## config.mk

```make
export PLATFORM = asap7
export DESIGN_NAME = trace_match_logger_flat
export DESIGN_NICKNAME = d
export VERILOG_FILES = /design/src/rtl/trace_logger_pkg.sv /design/src/rtl/trace_match_logger_if.sv /design/src/rtl/trace_logger_fifo.sv /design/src/rtl/trace_match_logger.sv /design/src/flat_wrapper.sv
export SDC_FILE = /design/constraint.sdc
export NUM_CORES = 1
export LEC_CHECK = 0
export BUFFER_PORTS_ARGS = -buffer_cell BUFx2_ASAP7_75t_R
export CORE_ASPECT_RATIO = 0.6
export CORE_MARGIN = 2
export CORE_UTILIZATION = 61
export CORNER = BC
export CTS_CLUSTER_DIAMETER = 25
export CTS_CLUSTER_SIZE = 10
export DETAILED_ROUTE_END_ITERATION = 7
export PLACE_DENSITY = 0.86
export SYNTH_ARGS = -nofsm -noshare
export SYNTH_HDL_FRONTEND = slang
export SYNTH_SLANG_ARGS = --single-unit
```

## constraint.sdc

```tcl
# times in ps, capacitances in fF
create_clock -name trace_clk -period 350 [get_ports trace_clk]
set_clock_uncertainty 15 [all_clocks]
set_input_delay 0 -clock trace_clk [delete_from_list [all_inputs] [get_ports trace_clk]]
set_output_delay 0 -clock trace_clk [all_outputs]
set_load 1 [all_outputs]
```

## src/rtl/trace_logger_pkg.sv

```systemverilog
// Shared constants, FSM state encoding and helper functions for the trace match logger.
// Record layout is {rule, cycle}, RECORD_W bits in total.
package trace_logger_pkg;
    localparam int RECORD_W  = 64;
    localparam int CYCLE_W   = 56;
    localparam int RULE_W    = RECORD_W - CYCLE_W;
    localparam int MAX_RULES = 1 << RULE_W;

    localparam logic [1:0] ST_IDLE  = 2'd0;
    localparam logic [1:0] ST_ARMED = 2'd1;
    localparam logic [1:0] ST_OVFL  = 2'd2;

    // Index of the lowest set bit; the lowest-numbered rule wins a collision.
    function automatic logic [RULE_W-1:0] lowest_rule(input logic [MAX_RULES-1:0] hit);
        lowest_rule = '0;
        for (int i = MAX_RULES - 1; i >= 0; i--) begin
            if (hit[i]) lowest_rule = RULE_W'(i);
        end
    endfunction

    function automatic logic [31:0] sat_add(input logic [31:0] a, input logic [31:0] b);
        logic [32:0] s;
        s = {1'b0, a} + {1'b0, b};
        return s[32] ? 32'hFFFF_FFFF : s[31:0];
    endfunction
endpackage

```

## src/rtl/trace_match_logger_if.sv

```systemverilog
// Log FIFO read port between the logger (slave) and the register block that drains it (master).
// Head record is valid whenever O_fifo_empty is low; I_fifo_rd pops one word per cycle.
interface trace_match_logger_if;
    import trace_logger_pkg::*;

    logic                I_fifo_rd;
    logic [RECORD_W-1:0] O_fifo_dout;
    logic                O_fifo_empty;
    logic                O_fifo_full;

    modport master (output I_fifo_rd, input O_fifo_dout, O_fifo_empty, O_fifo_full);
    modport slave  (input I_fifo_rd, output O_fifo_dout, O_fifo_empty, O_fifo_full);
endinterface

```

## src/rtl/trace_logger_fifo.sv

```systemverilog
// First-word-fall-through FIFO: write visible at the head one cycle later, head combinational.
// Backpressure: writes while full are dropped unless a pop happens in the same cycle; pops while empty are ignored.
module trace_logger_fifo #(
    parameter int WIDTH = 64,
    parameter int DEPTH = 16
) (
    input  logic             trace_clk,
    input  logic             resetn,
    input  logic             wr_i,
    input  logic [WIDTH-1:0] wr_dat_i,
    input  logic             rd_i,
    output logic [WIDTH-1:0] rd_dat_o,
    output logic             empty_o,
    output logic             full_o
);
    localparam int AW = $clog2(DEPTH);

    logic [WIDTH-1:0] mem_q [DEPTH];
    logic [AW:0]      wr_ptr_q, wr_ptr_d;
    logic [AW:0]      rd_ptr_q, rd_ptr_d;
    logic             do_wr, do_rd;

    // Pointers carry one extra wrap bit to tell full from empty.
    assign empty_o  = (wr_ptr_q == rd_ptr_q);
    assign full_o   = (wr_ptr_q[AW-1:0] == rd_ptr_q[AW-1:0]) && (wr_ptr_q[AW] != rd_ptr_q[AW]);
    assign do_rd    = rd_i && !empty_o;
    assign do_wr    = wr_i && (!full_o || do_rd);
    assign rd_dat_o = mem_q[rd_ptr_q[AW-1:0]];
    assign wr_ptr_d = wr_ptr_q + {{AW{1'b0}}, do_wr};
    assign rd_ptr_d = rd_ptr_q + {{AW{1'b0}}, do_rd};

    always_ff @(posedge trace_clk) begin
        if (do_wr) mem_q[wr_ptr_q[AW-1:0]] <= wr_dat_i;
    end

    always_ff @(posedge trace_clk or negedge resetn) begin
        if (!resetn) begin
            wr_ptr_q <= '0;
            rd_ptr_q <= '0;
        end else begin
            wr_ptr_q <= wr_ptr_d;
            rd_ptr_q <= rd_ptr_d;
        end
    end
endmodule

```

## src/rtl/trace_match_logger.sv

```systemverilog
// Match strobes -> registered trigger (1-cycle latency) and {rule, cycle} log records; TRACE_LOGGER_STATS_EN adds counters.
// No backpressure on matches: a hit that finds the log full is dropped, flagged and logging stops until re-armed.
module trace_match_logger
    import trace_logger_pkg::*;
#(
    parameter int pNUM_PATTERNS = 8,
    parameter int pCYCLE_WIDTH  = 56,
    parameter int pFIFO_DEPTH   = 16
) (
    input  logic                     trace_clk,
    input  logic                     resetn,
    input  logic                     I_arm,
    input  logic [pNUM_PATTERNS-1:0] I_pattern_enable,
    input  logic                     I_trig_toggle,
    input  logic                     I_trig_enable,
    input  logic [pNUM_PATTERNS-1:0] I_match,
    trace_match_logger_if.slave      fifo_if,
    output logic                     O_trig_out,
    output logic                     O_overflow,
    output logic                     O_collision
`ifdef TRACE_LOGGER_STATS_EN
    ,
    output logic [31:0]              O_match_count,
    output logic [31:0]              O_drop_count
`endif
);
    localparam int RW = RECORD_W - pCYCLE_WIDTH;

    logic [1:0]               state_q, state_d;
    logic [pCYCLE_WIDTH-1:0]  cycle_q, cycle_d;
    logic                     trig_q, trig_d, tog_q, tog_d;
    logic                     ovf_q, ovf_d, col_q, col_d;
    logic [pNUM_PATTERNS-1:0] hit;
    logic                     active, any_hit, multi_hit, arm_rise, lost, wr, trig_evt;
    logic [RECORD_W-1:0]      wr_rec;

    assign cycle_d   = cycle_q + pCYCLE_WIDTH'(1);
    assign hit       = I_match & I_pattern_enable;
    assign any_hit   = |hit;
    assign multi_hit = |(hit & (hit - pNUM_PATTERNS'(1)));
    assign active    = (state_q == ST_ARMED) || (state_q == ST_OVFL);
    assign arm_rise  = (state_q == ST_IDLE) && I_arm;
    // A same-cycle pop frees the slot, so a hit while full is still logged.
    assign wr        = (state_q == ST_ARMED) && any_hit && (!fifo_if.O_fifo_full || fifo_if.I_fifo_rd);
    assign lost      = (state_q == ST_ARMED) && any_hit && fifo_if.O_fifo_full && !fifo_if.I_fifo_rd;
    assign trig_evt  = active && any_hit && I_trig_enable;
    assign wr_rec    = {RW'(lowest_rule(MAX_RULES'(hit))), cycle_q};

    always_comb begin
        state_d = state_q;
        case (state_q)
            ST_IDLE:  if (I_arm) state_d = ST_ARMED;
            ST_ARMED: if (!I_arm) state_d = ST_IDLE;
                      else if (lost) state_d = ST_OVFL;
            ST_OVFL:  if (!I_arm) state_d = ST_IDLE;
            default:  state_d = ST_IDLE;
        endcase
    end

    assign ovf_d  = arm_rise ? 1'b0 : (ovf_q | lost);
    assign col_d  = arm_rise ? 1'b0 : (col_q | (active && multi_hit));
    assign tog_d  = !I_trig_enable ? 1'b0 : (I_trig_toggle ? (tog_q ^ trig_evt) : tog_q);
    assign trig_d = I_trig_toggle ? tog_d : trig_evt;

    always_ff @(posedge trace_clk or negedge resetn) begin
        if (!resetn) begin
            state_q <= ST_IDLE;
            cycle_q <= '0;
            trig_q  <= 1'b0;
            tog_q   <= 1'b0;
            ovf_q   <= 1'b0;
            col_q   <= 1'b0;
        end else begin
            state_q <= state_d;
            cycle_q <= cycle_d;
            trig_q  <= trig_d;
            tog_q   <= tog_d;
            ovf_q   <= ovf_d;
            col_q   <= col_d;
        end
    end

    assign O_trig_out  = trig_q;
    assign O_overflow  = ovf_q;
    assign O_collision = col_q;

    trace_logger_fifo #(
        .WIDTH (RECORD_W),
        .DEPTH (pFIFO_DEPTH)
    ) u_fifo (
        .trace_clk (trace_clk),
        .resetn    (resetn),
        .wr_i      (wr),
        .wr_dat_i  (wr_rec),
        .rd_i      (fifo_if.I_fifo_rd),
        .rd_dat_o  (fifo_if.O_fifo_dout),
        .empty_o   (fifo_if.O_fifo_empty),
        .full_o    (fifo_if.O_fifo_full)
    );

`ifdef TRACE_LOGGER_STATS_EN
    logic [31:0] match_cnt_q, drop_cnt_q, drop_inc;

    // Every enabled hit that is not the one logged record counts as dropped.
    assign drop_inc = (active && any_hit) ? (32'($countones(hit)) - {31'd0, wr}) : 32'd0;

    always_ff @(posedge trace_clk or negedge resetn) begin
        if (!resetn) begin
            match_cnt_q <= '0;
            drop_cnt_q  <= '0;
        end else if (arm_rise) begin
            match_cnt_q <= '0;
            drop_cnt_q  <= '0;
        end else begin
            match_cnt_q <= sat_add(match_cnt_q, {31'd0, wr});
            drop_cnt_q  <= sat_add(drop_cnt_q, drop_inc);
        end
    end

    assign O_match_count = match_cnt_q;
    assign O_drop_count  = drop_cnt_q;
`endif
endmodule

```

## src/flat_wrapper.sv

```systemverilog
// flat-port wrapper written by rule: the top's interface ports become plain ports
module trace_match_logger_flat import trace_logger_pkg::*;
#(
    parameter int pNUM_PATTERNS = 8,
    parameter int pCYCLE_WIDTH  = 56,
    parameter int pFIFO_DEPTH   = 16
)
  (trace_clk, resetn, I_arm, I_pattern_enable, I_trig_toggle, I_trig_enable, I_match, O_trig_out, O_overflow, O_collision, fifo_if_I_fifo_rd, fifo_if_O_fifo_dout, fifo_if_O_fifo_empty, fifo_if_O_fifo_full);
  trace_match_logger_if fifo_if_i ();
  input  logic trace_clk;
  input  logic resetn;
  input  logic I_arm;
  input  logic [pNUM_PATTERNS-1:0] I_pattern_enable;
  input  logic I_trig_toggle;
  input  logic I_trig_enable;
  input  logic [pNUM_PATTERNS-1:0] I_match;
  output logic O_trig_out;
  output logic O_overflow;
  output logic O_collision;
  input wire logic [$bits(fifo_if_i.I_fifo_rd)-1:0] fifo_if_I_fifo_rd;
  output wire logic [$bits(fifo_if_i.O_fifo_dout)-1:0] fifo_if_O_fifo_dout;
  output wire logic [$bits(fifo_if_i.O_fifo_empty)-1:0] fifo_if_O_fifo_empty;
  output wire logic [$bits(fifo_if_i.O_fifo_full)-1:0] fifo_if_O_fifo_full;
  assign fifo_if_i.I_fifo_rd = fifo_if_I_fifo_rd;
  assign fifo_if_O_fifo_dout = fifo_if_i.O_fifo_dout;
  assign fifo_if_O_fifo_empty = fifo_if_i.O_fifo_empty;
  assign fifo_if_O_fifo_full = fifo_if_i.O_fifo_full;
  trace_match_logger #(.pNUM_PATTERNS(pNUM_PATTERNS), .pCYCLE_WIDTH(pCYCLE_WIDTH), .pFIFO_DEPTH(pFIFO_DEPTH)) u_core (.trace_clk(trace_clk), .resetn(resetn), .I_arm(I_arm), .I_pattern_enable(I_pattern_enable), .I_trig_toggle(I_trig_toggle), .I_trig_enable(I_trig_enable), .I_match(I_match), .fifo_if(fifo_if_i), .O_trig_out(O_trig_out), .O_overflow(O_overflow), .O_collision(O_collision));
endmodule
```

## asap7_excerpts/config.mk

```make
# Some lines of asap7/config.mk
# A value set with ?= is a default, which the design's own settings replace.
export DONT_USE_CELLS          = *x1p*_ASAP7* *xp*_ASAP7*
export DONT_USE_CELLS          += SDF* ICG*
export IO_PLACER_H             ?= M4
export IO_PLACER_V             ?= M5
export MIN_ROUTING_LAYER       ?= M2
export MIN_CLK_ROUTING_LAYER   ?= M4
export MAX_ROUTING_LAYER       ?= M7
```

## asap7_excerpts/tech.lef

```lef
# Some lines of asap7/lef/asap7_tech_1x_201209.lef
LAYER M2
  TYPE ROUTING ;
  DIRECTION HORIZONTAL ;
  WIDTH 0.018 ;
  PITCH 0.045 0.036 ;
END M2
LAYER M3
  TYPE ROUTING ;
  DIRECTION VERTICAL ;
  PITCH 0.036 ;
  WIDTH 0.018 ;
END M3
LAYER M4
  TYPE ROUTING ;
  DIRECTION HORIZONTAL ;
  PITCH 0.048 ;
  WIDTH 0.024 ;
END M4
LAYER M5
  TYPE ROUTING ;
  DIRECTION VERTICAL ;
  PITCH 0.048 ;
  WIDTH 0.024 ;
END M5
LAYER M6
  TYPE ROUTING ;
  DIRECTION HORIZONTAL ;
  PITCH 0.064 ;
  WIDTH 0.032 ;
END M6
LAYER M7
  TYPE ROUTING ;
  DIRECTION VERTICAL ;
  PITCH 0.064 ;
  WIDTH 0.032 ;
  TYPE ROUTING ;
  DIRECTION VERTICAL ;
END M7
# Some lines of asap7/lef/asap7sc7p5t_28_R_1x_220121a.lef
SITE asap7sc7p5t
  CLASS CORE ;
  SIZE 0.054 BY 0.270 ;
END asap7sc7p5t
```

## asap7_excerpts/setRC.tcl

```tcl
# Some lines of asap7/setRC.tcl
# kohm/um and fF/um, for estimates until the routed wires are extracted.
set_layer_rc -layer M2 -resistance 4.62311E-02 -capacitance 1.84542E-01
set_layer_rc -layer M3 -resistance 3.63251E-02 -capacitance 1.53955E-01
set_layer_rc -layer M4 -resistance 2.03083E-02 -capacitance 1.89434E-01
set_layer_rc -layer M5 -resistance 1.93005E-02 -capacitance 1.71593E-01
set_layer_rc -layer M6 -resistance 1.18619E-02 -capacitance 1.76146E-01
set_layer_rc -layer M7 -resistance 1.25311E-02 -capacitance 1.47030E-01
set_wire_rc -signal -resistance 3.23151E-02 -capacitance 1.73323E-01
set_wire_rc -clock -resistance 5.13971E-02 -capacitance 1.44549E-01
```

## asap7_excerpts/cells.lib

```liberty
/* Excerpt of the cell library that the flow read, with its values unchanged. Cells: for some kinds
   of gate, the type with the most instances after synthesis of run 1. It also covers part of the
   worst setup path after layout of run 1. Delay tables are given for some arcs of that path. Units
   and nominal conditions, the same in each file, are given once. Everything else is left out. */
/* asap7/lib/NLDM/asap7sc7p5t_AO_RVT_FF_nldm_211120.lib.gz */
library (asap7sc7p5t_AO_RVT_FF_nldm_211120) {
  delay_model : table_lookup;
  capacitive_load_unit (1,ff);
  leakage_power_unit : "1pW";
  time_unit : "1ps";
  voltage_unit : "1V";
  nom_temperature : 0;
  nom_voltage : 0.77;
  operating_conditions (PVT_0P77V_0C) {
    process : 1;
    temperature : 0;
    voltage : 0.77;
  }
  cell (AOI21x1_ASAP7_75t_R) {
    area : 0.11664;
    leakage_power () {
      value : 80.7926;
    }
    pin (Y) {
      direction : output;
      function : "(!A1 * !B) + (!A2 * !B)";
    }
    pin (A1) {
      direction : input;
      capacitance : 1.23979;
      rise_capacitance : 1.22328;
      fall_capacitance : 1.23979;
    }
    pin (A2) {
      direction : input;
      capacitance : 1.08977;
      rise_capacitance : 1.08884;
      fall_capacitance : 1.08977;
    }
    pin (B) {
      direction : input;
      capacitance : 1.24162;
      rise_capacitance : 1.24162;
      fall_capacitance : 1.23913;
    }
  }
}
/* asap7/lib/NLDM/asap7sc7p5t_INVBUF_RVT_FF_nldm_220122.lib.gz */
library (asap7sc7p5t_INVBUF_RVT_FF_nldm_211120) {
  lu_table_template (delay_template_7x7_x1) {
    variable_1 : input_net_transition;
    variable_2 : total_output_net_capacitance;
  }
  cell (BUFx10_ASAP7_75t_R) {
    area : 0.20412;
    pin (Y) {
      direction : output;
      function : "A";
      timing () {
        related_pin : "A";
        timing_sense : positive_unate;
        timing_type : combinational;
        cell_fall (delay_template_7x7_x1) {
          index_1 ("5, 10, 20, 40, 80, 160, 320");
          index_2 ("5.76, 11.52, 23.04, 46.08, 92.16, 184.32, 368.64");
          values ( \
            "15.8289, 17.9918, 21.5712, 27.7819, 39.3631, 62.0046, 107.095", \
            "17.4576, 19.6198, 23.202, 29.4263, 41.002, 63.6441, 108.74", \
            "20.8897, 23.0289, 26.5795, 32.8028, 44.3868, 66.9552, 112.048", \
            "26.5554, 28.781, 32.426, 38.7152, 50.2992, 72.9324, 118.001", \
            "34.4097, 36.8139, 40.6709, 47.1225, 58.8231, 81.4444, 126.449", \
            "45.3563, 47.9265, 52.1035, 58.8488, 70.7194, 93.3192, 138.369", \
            "60.7827, 63.7239, 68.4157, 75.7286, 87.9632, 110.57, 155.526" \
          );
        }
      }
    }
    pin (A) {
      direction : input;
      capacitance : 1.3354;
      rise_capacitance : 1.33381;
      fall_capacitance : 1.3354;
    }
  }
  cell (BUFx2_ASAP7_75t_R) {
    area : 0.0729;
    leakage_power () {
      value : 86.9786;
    }
    pin (Y) {
      direction : output;
      function : "A";
    }
    pin (A) {
      direction : input;
      capacitance : 0.577042;
      rise_capacitance : 0.577042;
      fall_capacitance : 0.576706;
    }
  }
  cell (INVx1_ASAP7_75t_R) {
    area : 0.04374;
    leakage_power () {
      value : 32.6162;
    }
    pin (Y) {
      direction : output;
      function : "!A";
    }
    pin (A) {
      direction : input;
      capacitance : 0.683716;
      rise_capacitance : 0.683678;
      fall_capacitance : 0.683716;
    }
  }
}
/* asap7/lib/NLDM/asap7sc7p5t_SIMPLE_RVT_FF_nldm_211120.lib.gz */
library (asap7sc7p5t_SIMPLE_RVT_FF_nldm_250407) {
  lu_table_template (delay_template_7x7) {
    variable_1 : input_net_transition;
    variable_2 : total_output_net_capacitance;
  }
  cell (AND3x1_ASAP7_75t_R) {
    area : 0.08748;
    cell_leakage_power : 64.4823;
    leakage_power () {
      value : 64.4823;
    }
    pin (Y) {
      direction : output;
      function : "(A * B * C)";
    }
    pin (A) {
      direction : input;
      capacitance : 0.653322;
      rise_capacitance : 0.652422;
      fall_capacitance : 0.653322;
    }
    pin (B) {
      direction : input;
      capacitance : 0.612447;
      rise_capacitance : 0.612447;
      fall_capacitance : 0.601276;
    }
    pin (C) {
      direction : input;
      capacitance : 0.645417;
      rise_capacitance : 0.645417;
      fall_capacitance : 0.633478;
    }
  }
  cell (OR3x1_ASAP7_75t_R) {
    area : 0.08748;
    pin (Y) {
      direction : output;
      function : "(A) + (B) + (C)";
      timing () {
        related_pin : "B";
        timing_sense : positive_unate;
        timing_type : combinational;
        cell_fall (delay_template_7x7) {
          index_1 ("5, 10, 20, 40, 80, 160, 320");
          index_2 ("0.72, 1.44, 2.88, 5.76, 11.52, 23.04, 46.08");
          values ( \
            "19.2169, 21.7814, 26.0397, 33.4254, 47.1044, 73.8192, 127.044", \
            "20.2748, 22.8326, 27.0857, 34.4821, 48.1633, 74.8882, 128.115", \
            "22.4748, 25.0305, 29.2927, 36.6892, 50.3726, 77.0935, 130.352", \
            "25.9875, 28.6273, 33.0291, 40.5594, 54.3197, 81.0686, 134.302", \
            "31.447, 34.216, 38.7115, 46.3394, 60.2711, 87.1582, 140.417", \
            "40.3625, 43.3191, 47.9924, 55.8124, 69.782, 96.7108, 150.181", \
            "54.7927, 58.0733, 63.2417, 71.4313, 85.6963, 112.686, 165.906" \
          );
        }
      }
    }
    pin (A) {
      direction : input;
      capacitance : 0.653695;
      rise_capacitance : 0.653695;
      fall_capacitance : 0.652467;
    }
    pin (B) {
      direction : input;
      capacitance : 0.613187;
      rise_capacitance : 0.60146;
      fall_capacitance : 0.613187;
    }
    pin (C) {
      direction : input;
      capacitance : 0.646268;
      rise_capacitance : 0.633163;
      fall_capacitance : 0.646268;
    }
  }
}
/* asap7/lib/NLDM/asap7sc7p5t_SEQ_RVT_FF_nldm_220123.lib */
library (asap7sc7p5t_SEQ_RVT_FF_nldm_220123) {
  cell (DFFHQNx1_ASAP7_75t_R) {
    area : 0.2916;
    leakage_power () {
      value : 150.698;
    }
    pin (QN) {
      direction : output;
      function : "IQN";
    }
    pin (CLK) {
      direction : input;
      capacitance : 0.52201;
      rise_capacitance : 0.517449;
      fall_capacitance : 0.52201;
    }
    pin (D) {
      direction : input;
      capacitance : 0.62135;
      rise_capacitance : 0.62135;
      fall_capacitance : 0.619256;
    }
    ff (IQN,IQNN) {
      clocked_on : "CLK";
      next_state : "!D";
    }
  }
}
```

Cells and area after synthesis of run 1, for the excerpt's cell types

Cells by type:

| cell type                     | count | area (um^2) |
|---|---|---|
| AND3x1                        | 970   | 84.856 |
| DFFHQNx1                      | 944   | 275.270 |
| AOI21x1                       | 915   | 106.726 |
| BUFx2                         | 579   | 42.209 |
| INVx1                         | 447   | 19.552 |
| OR3x1                         | 148   | 12.947 |
| types not in the excerpt (27) | 1,612 | 184.262 |
| all cells                     | 5,615 | 725.822 |

Cell delays on the worst setup path of the routed design of run 1

Extracted parasitics: loads include the wires, and delays are computed at the effective capacitance, not at the whole load.

Kind: register -> output
Clock arrival at the launching flip-flop: 79.2 ps

Arc by arc:

| cell type   | timing arc | transitions  | wire delay to the input (ps) | input transition (ps) | load capacitance (fF) | cell delay (ps) |
|---|---|---|---|---|---|---|
| DFFASRHQNx1 | CLK to QN  | rise to fall | 0.0                          | 10.6                  | 4.83                  | 54.7 |
| BUFx12      | A to Y     | fall to fall | 0.3                          | 38.4                  | 19.86                 | 30.5 |
| BUFx10      | A to Y     | fall to fall | 5.4                          | 24.7                  | 67.66                 | 26.8 |
| OA211x2     | A2 to Y    | fall to fall | 42.7                         | 136.6                 | 0.80                  | 47.9 |
| OR3x1       | B to Y     | fall to fall | 0.1                          | 12.2                  | 1.05                  | 21.9 |
| AND3x1      | B to Y     | fall to fall | 0.1                          | 11.1                  | 0.71                  | 12.7 |
| AO21x1      | B to Y     | fall to fall | 0.1                          | 8.1                   | 0.65                  | 15.4 |
| BUFx2       | A to Y     | fall to fall | 0.0                          | 9.3                   | 1.22                  | 14.4 |

Arrival: 352.4 ps
Required time: 335.0 ps
Slack: -17.4 ps

==> results.ini, run 1 <==
[floorplan]
start_util=0.6172
rows=98
io_pins=91
die_y_um=30.72
die_width_um=48.53
core_um2=1176
die_area_um2=1491

[sta]
rsz0062_at_grt=true
finalWorstSetupSlack_ps=-17.39
max-slew-margin-rel=0.3344
finalSetupViolations=31
slew_violations=0
tightest_slew_ps=213.0
clock.fmax_mhz=2722
fin_crit_ps=367.4
hold_viol=0
setup-tns-final_ps=-153.5
min_period_over_period=1.050

[yosys]
synth_top_cell_area_share=0.3793
yosysWarnings=1
ys_seq_elements=1016
synth_area_um2=725.8
synthTopCellsByArea=DFFHQNx1, AOI21x1, AND3x1
yosys_most_used_dff=DFFHQNx1
avgSynthCellArea_um2=0.1293
synth_cells=5615
ys_seq_area_frac=0.4169
async_flop_share=0.07087
synth.distinct_cells=33
synth_area_leader_cell=DFFHQNx1

[finish]
nNetsFinal=5635
area_growth_pct=8.425
stdcell_count=5895
n_antenna_cell=0
drive_gt1_frac=0.2284

[clock_network]
htree_num_levels=3
clk_pin_slew_ps=11
clock_sinks=1016
numCtsBuffers=111
cts_root_buf=BUFx16f
worstSkewPairLatency_ps=83
cts_tree=built
clock_path_buffers=3

[global_route]
grt_pass1_wl_um=27500
grt_max_degree=158
grt-ovfl-total=0
grt_use_total=0.1447
grt_pass1_vias=47160

[drt]
wirelength_um=18970
wl_per_cell_um=3.218
dr.pass1.iters=4
vias_per_cell=9.276
vias=54680
drc=0
ant_nets=0
drt_iter0_drc=1603

[job]
drv_cap=0

[pwr]
pwr-share-seq=0.367
vdd_drop_max_mv=13.61
powerDensity_nw_per_um2=34820
sw_frac_of_total=0.3365
p_switching_uw=9221
combPwrFrac=0.406
power_frac_clock=0.227
p_leak_uw=0.4923
power.internal_uw=18180

[critical_path]
cp-end-kind=primary output
rr_startpoint=u_core.u_fifo.rd_ptr_q[1]$_DFF_PN0_
r2r_slack_ps=-0.6
crit_required_ps=335
rr_worst_depth=8
cp.arrival_ps=352
rr_endpoint=u_core.u_fifo.mem_q[11][5]$_DFFE_PP_
path_max_fanout=70
setup.worst_path.class=flop to primary output
cp-start-kind=flop

[place]
gp_congestion=0.5741
dp_cells=5596
port-buffer-count=85
pre_cts_ws_ps=17.37
dp.final_hpwl_um=10520

[outcome]
violations=setup timing
outcome=finished, violations left

[min_path]
min_path_type=input port to async pin

## layout make-up
class / instances / area (um^2)
flip-flops and latches: 1016 / 302.6
clock buffers: 142 / 50.13
inverters: 447 / 20.16
repair buffers: 449 / 45.93
multi-input cells: 3511 / 355.9
fillers: 4981 / 389.0
tie cells: 77 / 3.368
clock inverters: 7 / 1.764
well taps: 246 / 7.173
## flip-flops by register name, summed over array words and instances (netlist names)
register and flops:
u_core.u_fifo.rd_ptr_q 5, u_core.O_trig_out 1, u_core.tog_q 1, u_core.O_overflow 1, u_core.u_fifo.wr_ptr_q 5, u_core.u_fifo.mem_q 944
u_core.state_q 2, u_core.cycle_q 56, u_core.O_collision 1
## cells in the final DEF (no fill, tap or decap), types with 68 or more instances in the layout
cell         Yosys  routed
AND3x1         970     970
AOI21x1        915     915
INVx1          447     443
AO21x1         224     224
BUFx2          579     220
TIEHIx1          1      72
OA211x2        416     416
DFFASRHQNx1     72      72
OR2x2           68      68
OR3x1          148     148
BUFx3           45     168
DFFHQNx1       944     944
OA21x2         122     122
BUFx24           0     108
NAND2x1        422     416
## layer usage
| metal | global-route usage | wire length, um | vias to the layer above |
|---|---|---|---|
| M1 | - | - | 19120 |
| M2 | 0.3534 | 5805 | 29110 |
| M3 | 0.2766 | 8655 | 5936 |
| M4 | 0.05698 | 4073 | 502 |
| M5 | 0.02042 | 401 | 16 |
| M6 | 0.0006813 | 30 | 2 |
| M7 | 0.0001882 | 2 | - |
## per-stage QoR
stage,hold slack (ps),instance area (um^2),total power [uW],utilization
after global placement,-1.723,718.0,20530,0.6105
final,5.886,787.0,27400,0.6692
after global routing,2.853,787.0,28010,0.6692
after floorplan,-31.90,729.1,19060,-
after CTS,1.100,779.9,26880,0.6632
after detailed placement,-1.800,718.0,20720,0.6105
## Yosys cell counts (all sizes together) (23+ instances only)
master     count
OAI21         66
AO21         224
DFFASRHQN     72
OR4           23
BUF          639
NOR2          25
OA21         122
OA211        416
OR2           68
XOR2          31
AND3         970
DFFHQN       944
OR3          148
AOI21        915
INV          447
NAND2        432
## repair_timing
action                                 4_1_cts  5_1_grt
gates cloned                                 2       13
setup buffers                                1       26
endpoints found under the hold margin      481        0
resized for setup                           57       47
hold buffers                               108        0
setup endpoints to repair                   59       66
pin swaps                                    1       71
## cells by family (layout without fill, tap and decap cells)
| logic type | Yosys count | in the layout | share of synthesized area |
|---|---|---|---|
| buffers and inverters | 1086 | 1045 | 0.09325 |
| xor gates and xnor gates | 51 | 51 | 0.01127 |
| and+or+nand+nor | 1705 | 1705 | 0.2077 |
| DFF | 1016 | 1016 | 0.4169 |
| other | 2 | 77 | 0.0001205 |
| AOI/OAI and AO/OA | 1754 | 1754 | 0.2706 |
| adders and majority gates | 1 | 1 | 0.0001808 |
## power groups by stage
stage | Clock [uW] | Combinational (uW) | Sequential (uW)
final | 6210 | 11100 | 10100
after global routing | 6340 | 11500 | 10200
after CTS | 6180 | 10700 | 10100
after detailed placement | 0 | 10500 | 10200
after global placement | 0 | 10400 | 10100
after floorplan | 0 | 9060 | 10000
## how the worst max path moves through the flow
stage | from | endpoint | cells after the start
floorplan | u_core.cycle_q[2]$_DFF_PN0_ | u_core.cycle_q[38]$_DFF_PN0_ | 8
global placement | u_core.u_fifo.rd_ptr_q[3]$_DFF_PN0_ | fifo_if_O_fifo_dout[43] | 7
detailed placement | u_core.u_fifo.rd_ptr_q[1]$_DFF_PN0_ | u_core.u_fifo.mem_q[14][30]$_DFFE_PP_ | 6
CTS | u_core.u_fifo.rd_ptr_q[1]$_DFF_PN0_ | fifo_if_O_fifo_dout[18] | 8
global route | u_core.u_fifo.rd_ptr_q[1]$_DFF_PN0_ | fifo_if_O_fifo_dout[27] | 8
finish | u_core.u_fifo.rd_ptr_q[0]$_DFF_PN0_ | fifo_if_O_fifo_dout[30] | 7
## worst max-delay path, stage by stage, from the launching register on
cell         delay, ps
DFFASRHQNx1         55
BUFx12              30
BUFx10              27
OA211x2             48
OR3x1               22
AND3x1              13
AO21x1              15
BUFx2               14
Note: power is estimated with default switching activity, not from simulation.
==> run 2, diff against run 1 <==
CORE_UTILIZATION = 45   (was 61)
PLACE_DENSITY = 0.69   (was 0.86)
==> results.ini, run 2 (same netlist as run 1, synthesis figures left out) <==
[outcome]
outcome=finished, violations left
violations=setup timing

[global_route]
grt_pass1_wl_um=28740  ; +4.5%
use_m2=0.3095  ; -0.04385
grt.busiest_layer=M2
grtUsagem4=0.03527  ; -0.02172
grt-ovfl-total=0  ; unchanged
grt_pass1_vias=46130  ; -2.2%
grt_use_m3=0.2171  ; -0.05948
grt_use_total=0.1176  ; -0.02706
grt_max_degree=93  ; -41%

[sta]
finalWorstSetupSlack_ps=-9.296  ; +8.097 ps
rsz0062_at_grt=true
clock.fmax_mhz=2783  ; +2.3%
fin_crit_ps=359.3  ; -8.097 ps
min_period_over_period=1.027  ; -0.02313
slew_violations=0  ; unchanged
hold_viol=0  ; unchanged
max-slew-margin-rel=0.4224  ; +0.08800
tightest_slew_ps=184.8  ; -28.16 ps
fin_hold_ws_ps=5.801  ; -0.08477 ps
finalSetupViolations=32  ; +3.2%

[critical_path]
r2r_slack_ps=-1  ; about the same
cpPeakStageDelay_ps=48  ; -6 ps
rr_endpoint=u_core.u_fifo.mem_q[12][23]$_DFFE_PP_
path_max_fanout=51  ; -27%
setup.worst_path.class=flop to primary output
rr_worst_depth=8  ; unchanged
rr_startpoint=u_core.u_fifo.rd_ptr_q[1]$_DFF_PN0_
crit_end=fifo_if_O_fifo_dout[0]
cp-start-kind=flop
slowest_stage=DFFASRHQNx1
cp.arrival_ps=344  ; -8 ps
crit_required_ps=335  ; about the same
cp-end-kind=primary output
crit_path_start=u_core.u_fifo.rd_ptr_q[0]$_DFF_PN0_
worstPathCellList=BUFx12 -> BUFx12f -> BUFx10 -> OA211x2 -> OR3x1 -> AND3x1 -> AO21x1 -> BUFx2

[drt]
drt_iter0_drc=1687  ; +5.2%
vias_per_cell=9.020  ; -2.8%
ant_nets=0  ; unchanged
vias=54650  ; -0.060%
wl_per_cell_um=3.347  ; +4.0%
wirelength_um=20280  ; +6.9%
dr.pass1.iters=5  ; +1
drc=0  ; unchanged

[floorplan]
io_pins=91  ; unchanged
die_y_um=35.11  ; +14%
start_util=0.4554  ; -0.1619
die_width_um=55.85  ; +15%
rows=114  ; +16%
core_um2=1594  ; +36%
die_area_um2=1961  ; +32%

[clock_network]
cts_tree=built
htree_num_levels=3  ; unchanged
cts_root_buf=BUFx16f
clk_pin_slew_ps=10  ; about the same
worstSkewPairLatency_ps=86  ; +3 ps
clock_path_buffers=3  ; unchanged
clock_sinks=1016  ; unchanged
numCtsBuffers=111  ; unchanged

[min_path]
min_path_type=input port to async pin

[finish]
area_growth_pct=10.40
multiInputGateArea_um2=356.2  ; about the same
final_common_cell=AND3x1
stdcell_count=6059  ; +2.8%
regArea_um2=302.6  ; unchanged
n_antenna_cell=0  ; unchanged
nNetsFinal=5706  ; +1.3%
drive_gt1_frac=0.2387  ; +0.01031
final_util=0.5027  ; -0.1665
most-common-layout-cells=AND3x1, DFFHQNx1, AOI21x1
largest_reg_flops=944  ; unchanged
fillers=7462  ; +50%

[pwr]
powerDensity_nw_per_um2=34760  ; -0.18%
vdd_drop_max_mv=11.19  ; -18%
total_power_uw=27850  ; +1.6%
p_leak_uw=0.5044  ; +2.5%

[place]
pre_cts_ws_ps=31.01  ; +13.64 ps
port-buffer-count=85  ; unchanged
gp_congestion=0.5658  ; -1.4%
dp.final_hpwl_um=11580  ; +10%
dp_cells=5722  ; +2.3%

[job]
drv_cap=0  ; unchanged

## run 2: worst min path at each step
stage / startpoint / endpoint / slack [ps] / cells after the start
after floorplan: resetn / u_core.O_collision$_DFF_PN0_ / -32 / 0
after global placement: I_trig_enable / u_core.O_trig_out$_DFF_PN0_ / -2 / 2
after detailed placement: I_trig_enable / u_core.O_trig_out$_DFF_PN0_ / -2 / 2
after CTS: I_trig_enable / u_core.tog_q$_DFF_PN0_ / 2 / 10
after global routing: resetn / u_core.u_fifo.rd_ptr_q[4]$_DFF_PN0_ / 11 / 9
final: resetn / u_core.u_fifo.rd_ptr_q[4]$_DFF_PN0_ / 6 / 9
## run 2: metal layers
layer / share of wire / routed length [um] / vias to the layer above
M1: - / - / 19260
M2: 0.37 / 7557 / 30190
M3: 0.44 / 9017 / 4818
M4: 0.17 / 3357 / 363
M5: 0.016 / 328 / 14
M6: 0.00054 / 11 / 2
M7: 0.00015 / 3 / -
## run 2: critical path: cells and delay by family, from the launching register on
family,cells,cell delay [ps]
compound gates,2,57
buf+inv,4,76
flops,1,48
simple gates,2,39
## run 2: per-stage QoR
stage               instance area, um^2  TNS (ps)
CTS                               789.3    -10.60
floorplan                         729.1         0
finish                            801.3    -99.63
detailed placement                725.3         0
global route                      801.3    -267.9
global placement                  725.3         0
## run 2: area by class of cell
cell class | count | area share
Inverter | 447 | 0.02480
Multi-Input combinational cell | 3511 | 0.4445
Clock inverter | 7 | 0.002056
Clock buffer | 137 | 0.06164
Tap cell | 344 | 0.01252
Tie cell | 77 | 0.004203
Sequential cell | 1016 | 0.3776
Timing Repair Buffer | 520 | 0.07271
## run 2: what timing repair did
action | in CTS | in global routing
pin swaps | 16 | 52
setup endpoints to repair | 59 | 142
gates resized for setup | 89 | 116
setup buffers | 7 | 50
hold buffers | 109 | 0
endpoints found under the hold margin | 448 | 0
cloned | 10 | 21
## run 2: power breakdown
| group | switching [uW] | internal [uW] |
|---|---|---|
| registers | 1780 | 8270 |
| logic | 5670 | 5980 |
| clock network | 1910 | 4260 |
| total | 9350 | 18500 |
==> run 3, diff against run 2 <==
SYNTH_HIERARCHICAL = 1   (was default)
SYNTH_MINIMUM_KEEP_SIZE = 0   (was default)
==> results.ini, run 3 <==
[outcome]
outcome=complete, no violations

[finish]
most-common-layout-cells=DFFHQNx1, AO21x1, INVx1
nNetsFinal=5514  ; -3.4%
final_util=0.5007  ; -0.002056
area_growth_pct=10.15
largest_reg_flops=1024  ; +8.5%
fillers=7336  ; -1.7%
drive_gt1_frac=0.2342  ; -0.004431
n_antenna_cell=0  ; unchanged
final_common_cell=DFFHQNx1

[floorplan]
die_y_um=35.03  ; -0.22%
core_um2=1589  ; -0.31%
die_width_um=55.72  ; -0.23%
die_area_um2=1952  ; -0.45%
start_util=0.4545  ; -0.0008468
io_pins=91  ; unchanged
rows=114  ; unchanged

[drt]
vias_per_cell=9.037  ; +0.20%
drt_iter0_drc=1579  ; -6.4%
dr.pass1.iters=4  ; -1
wl_per_cell_um=3.352  ; +0.16%
ant_nets=0  ; unchanged
vias=53000  ; -3.0%
drc=0  ; unchanged
wirelength_um=19660  ; -3.1%

[sta]
tightest_slew_ps=215.9  ; +31.07 ps
fin_crit_ps=348.4  ; -10.86 ps
finalSetupViolations=0  ; -100%
hold_viol=0  ; unchanged
min_period_over_period=0.9955  ; -0.03103
clock.fmax_mhz=2870  ; +3.1%
slew_violations=0  ; unchanged
max-slew-margin-rel=0.3254  ; -0.09709
finalWorstSetupSlack_ps=1.563  ; +10.86 ps
rsz0062_at_grt=true

[yosys]
yosysMostFrequentCell=DFFHQNx1
ys_seq_area_frac=0.4512  ; +0.03439
synth.distinct_cells=39  ; +18%
synthTopCellsByArea=DFFHQNx1, OA211x2, AO21x1
avgSynthCellArea_um2=0.1342  ; +3.8%
synth_cells=5383  ; -4.1%
synth_area_leader_cell=DFFHQNx1
yosysWarnings=34  ; +33
synth_common_cells=DFFHQNx1, AO21x1, INVx1
synth_area_um2=722.2  ; -0.50%
async_flop_share=0.06569  ; -0.005173
ys_seq_elements=1096  ; +7.9%
yosys_most_used_dff=DFFHQNx1
synth_top_cell_area_share=0.4135  ; +0.03420

[critical_path]
cp-end-kind=primary output
crit_required_ps=335  ; about the same
cp-start-kind=flop
setup.worst_path.class=flop to primary output
path_max_fanout=28  ; -45%
cp.arrival_ps=333  ; -11 ps

[pwr]
p_leak_uw=0.4969  ; -1.5%
powerDensity_nw_per_um2=33290  ; -4.2%
vdd_drop_max_mv=15.21  ; +36%

[clock_network]
clk_pin_slew_ps=10  ; about the same
clock_sinks=1096  ; +7.9%
numCtsBuffers=119  ; +7.2%
cts_tree=built
htree_num_levels=3  ; unchanged
clock_path_buffers=3  ; unchanged
worstSkewPairLatency_ps=88  ; +2 ps
cts_root_buf=BUFx16f

[global_route]
grt_pass1_wl_um=27680  ; -3.7%
grt_max_degree=127  ; +37%
grt_pass1_vias=44620  ; -3.3%
grt_use_total=0.1133  ; -0.004317
grt-ovfl-total=0  ; unchanged

[place]
dp.final_hpwl_um=10910  ; -5.8%
pre_cts_ws_ps=23.35  ; -7.660 ps
port-buffer-count=90  ; +5.9%
gp_congestion=0.5721  ; +1.1%

[job]
drv_cap=0  ; unchanged

[min_path]
min_path_type=input port to flop

[run 3: cell count changes after synthesis, sizes merged, moves of 91 or more]
| cell | previous run | this run |
|---|---|---|
| AO32 | 3 | 256 |
| OAI22 | 0 | 256 |
| NOR2 | 25 | 522 |
| BUF | 639 | 548 |
| AO21 | 224 | 644 |
| INV | 447 | 589 |
| AND3 | 970 | 78 |
| NAND2 | 432 | 524 |
| AOI21 | 915 | 9 |
| OR3 | 148 | 30 |
| OA21 | 122 | 21 |
| OA211 | 416 | 515 |
[run 3: worst max-delay path, stage by stage (launching register included)]
cell and delay (ps):
DFFASRHQNx1 45, BUFx10 24, INVx5 7, BUFx12f 13, BUFx12f 28, NAND2x1 7, OA211x2 25, OA33x2 28
OA211x2 29, BUFx3 14
[run 3: path summary, 6_finish.rpt]
check / from / to / slack (ps) / cells after the start
worst max-delay path: u_core/u_fifo/rd_ptr_q[1]$_DFF_PN0_ / fifo_if_O_fifo_dout[20] / 2 / 9
worst min-delay path: I_trig_enable / u_core/O_trig_out$_DFF_PN0_ / 15 / 11
worst max register to register: u_core/u_fifo/rd_ptr_q[0]$_DFF_PN0_ / u_core/u_fifo/wr_ptr_q[4]$_DFF_PN0_ / 3 / 12
worst min register to register: u_core/u_fifo/mem_q[1][56]$_DFFE_PP_ / u_core/u_fifo/mem_q[1][56]$_DFFE_PP_ / 22 / 1
max in group asynchronous: resetn / u_core/cycle_q[13]$_DFF_PN0_ / 242 / 10
min in group asynchronous: resetn / u_core/cycle_q[50]$_DFF_PN0_ / 20 / 10
[run 3: metrics by stage]
step	setup TNS, ps	total power (uW)	cells	hold slack, ps	area, um^2
6_report	0	26480	5864	15.04	795.5
5_1_grt	-145.0	27150	5864	12.94	795.5
2_1_floorplan	0	17530	5472	-31.90	726.1
4_1_cts	-3.983	26130	5840	0.4542	790.5
3_5_place_dp	0	19200	5535	-1.370	719.2
3_3_place_gp	0	19150	5535	-1.682	719.2
[run 3: cell families (layout without fill, tap and decap cells)]
family                   after synthesis  in the layout  synth area share
AO/OA/AOI/OAI                       1786           1787            0.2752
AND/OR/NAND/NOR                     1311           1312            0.1623
buffers and inverters               1137           1183           0.09989
flip-flops                          1096           1096            0.4512
XOR/XNOR                              49             49           0.01098
other                                  3             92         0.0001817
adder cells (fa/ha/maj)                1              1         0.0001817
[run 3: routing by layer]
layer / routed length [um] / vias up / part of all wire / track usage
M7: 0 / - / 0 / 0
M6: 1 / 0 / 0.000051 / 0
M5: 403 / 2 / 0.021 / 0.01624
M4: 3159 / 392 / 0.16 / 0.03924
M3: 8499 / 4668 / 0.43 / 0.2067
M2: 7592 / 29130 / 0.39 / 0.2936
M1: - / 18810 / - / -
[run 3: power breakdown]
part,switching (uW),total [uW],leakage [uW],internal (uW)
Sequential,1350,9090,0.171,7740
Clock,2020,6680,0.0565,4650
Combinational,5300,10700,0.270,5420
Total,8670,26500,0.497,17800
[run 3: repair_timing]
item / in CTS / in global routing
setup endpoints to repair: 64 / 148
hold endpoints to repair: 635 / 0
pin swaps: 12 / 30
cloned: 10 / 17
hold buffers: 128 / 0
gates resized for setup: 82 / 66
setup buffers: 18 / 7
[run 3: area by class of cell]
type                            instances  area, um^2  share of cell area
Sequential cell                      1096       325.9              0.4096
Multi-Input combinational cell       3149       325.0              0.4085
Clock buffer                          142       53.61             0.06739
Timing Repair Buffer                  445       48.62             0.06112
Inverter                              589       26.17             0.03290
Tap cell                              344       10.03             0.01261
Tie cell                               92       4.024            0.005058
Clock inverter                          7       2.172            0.002731
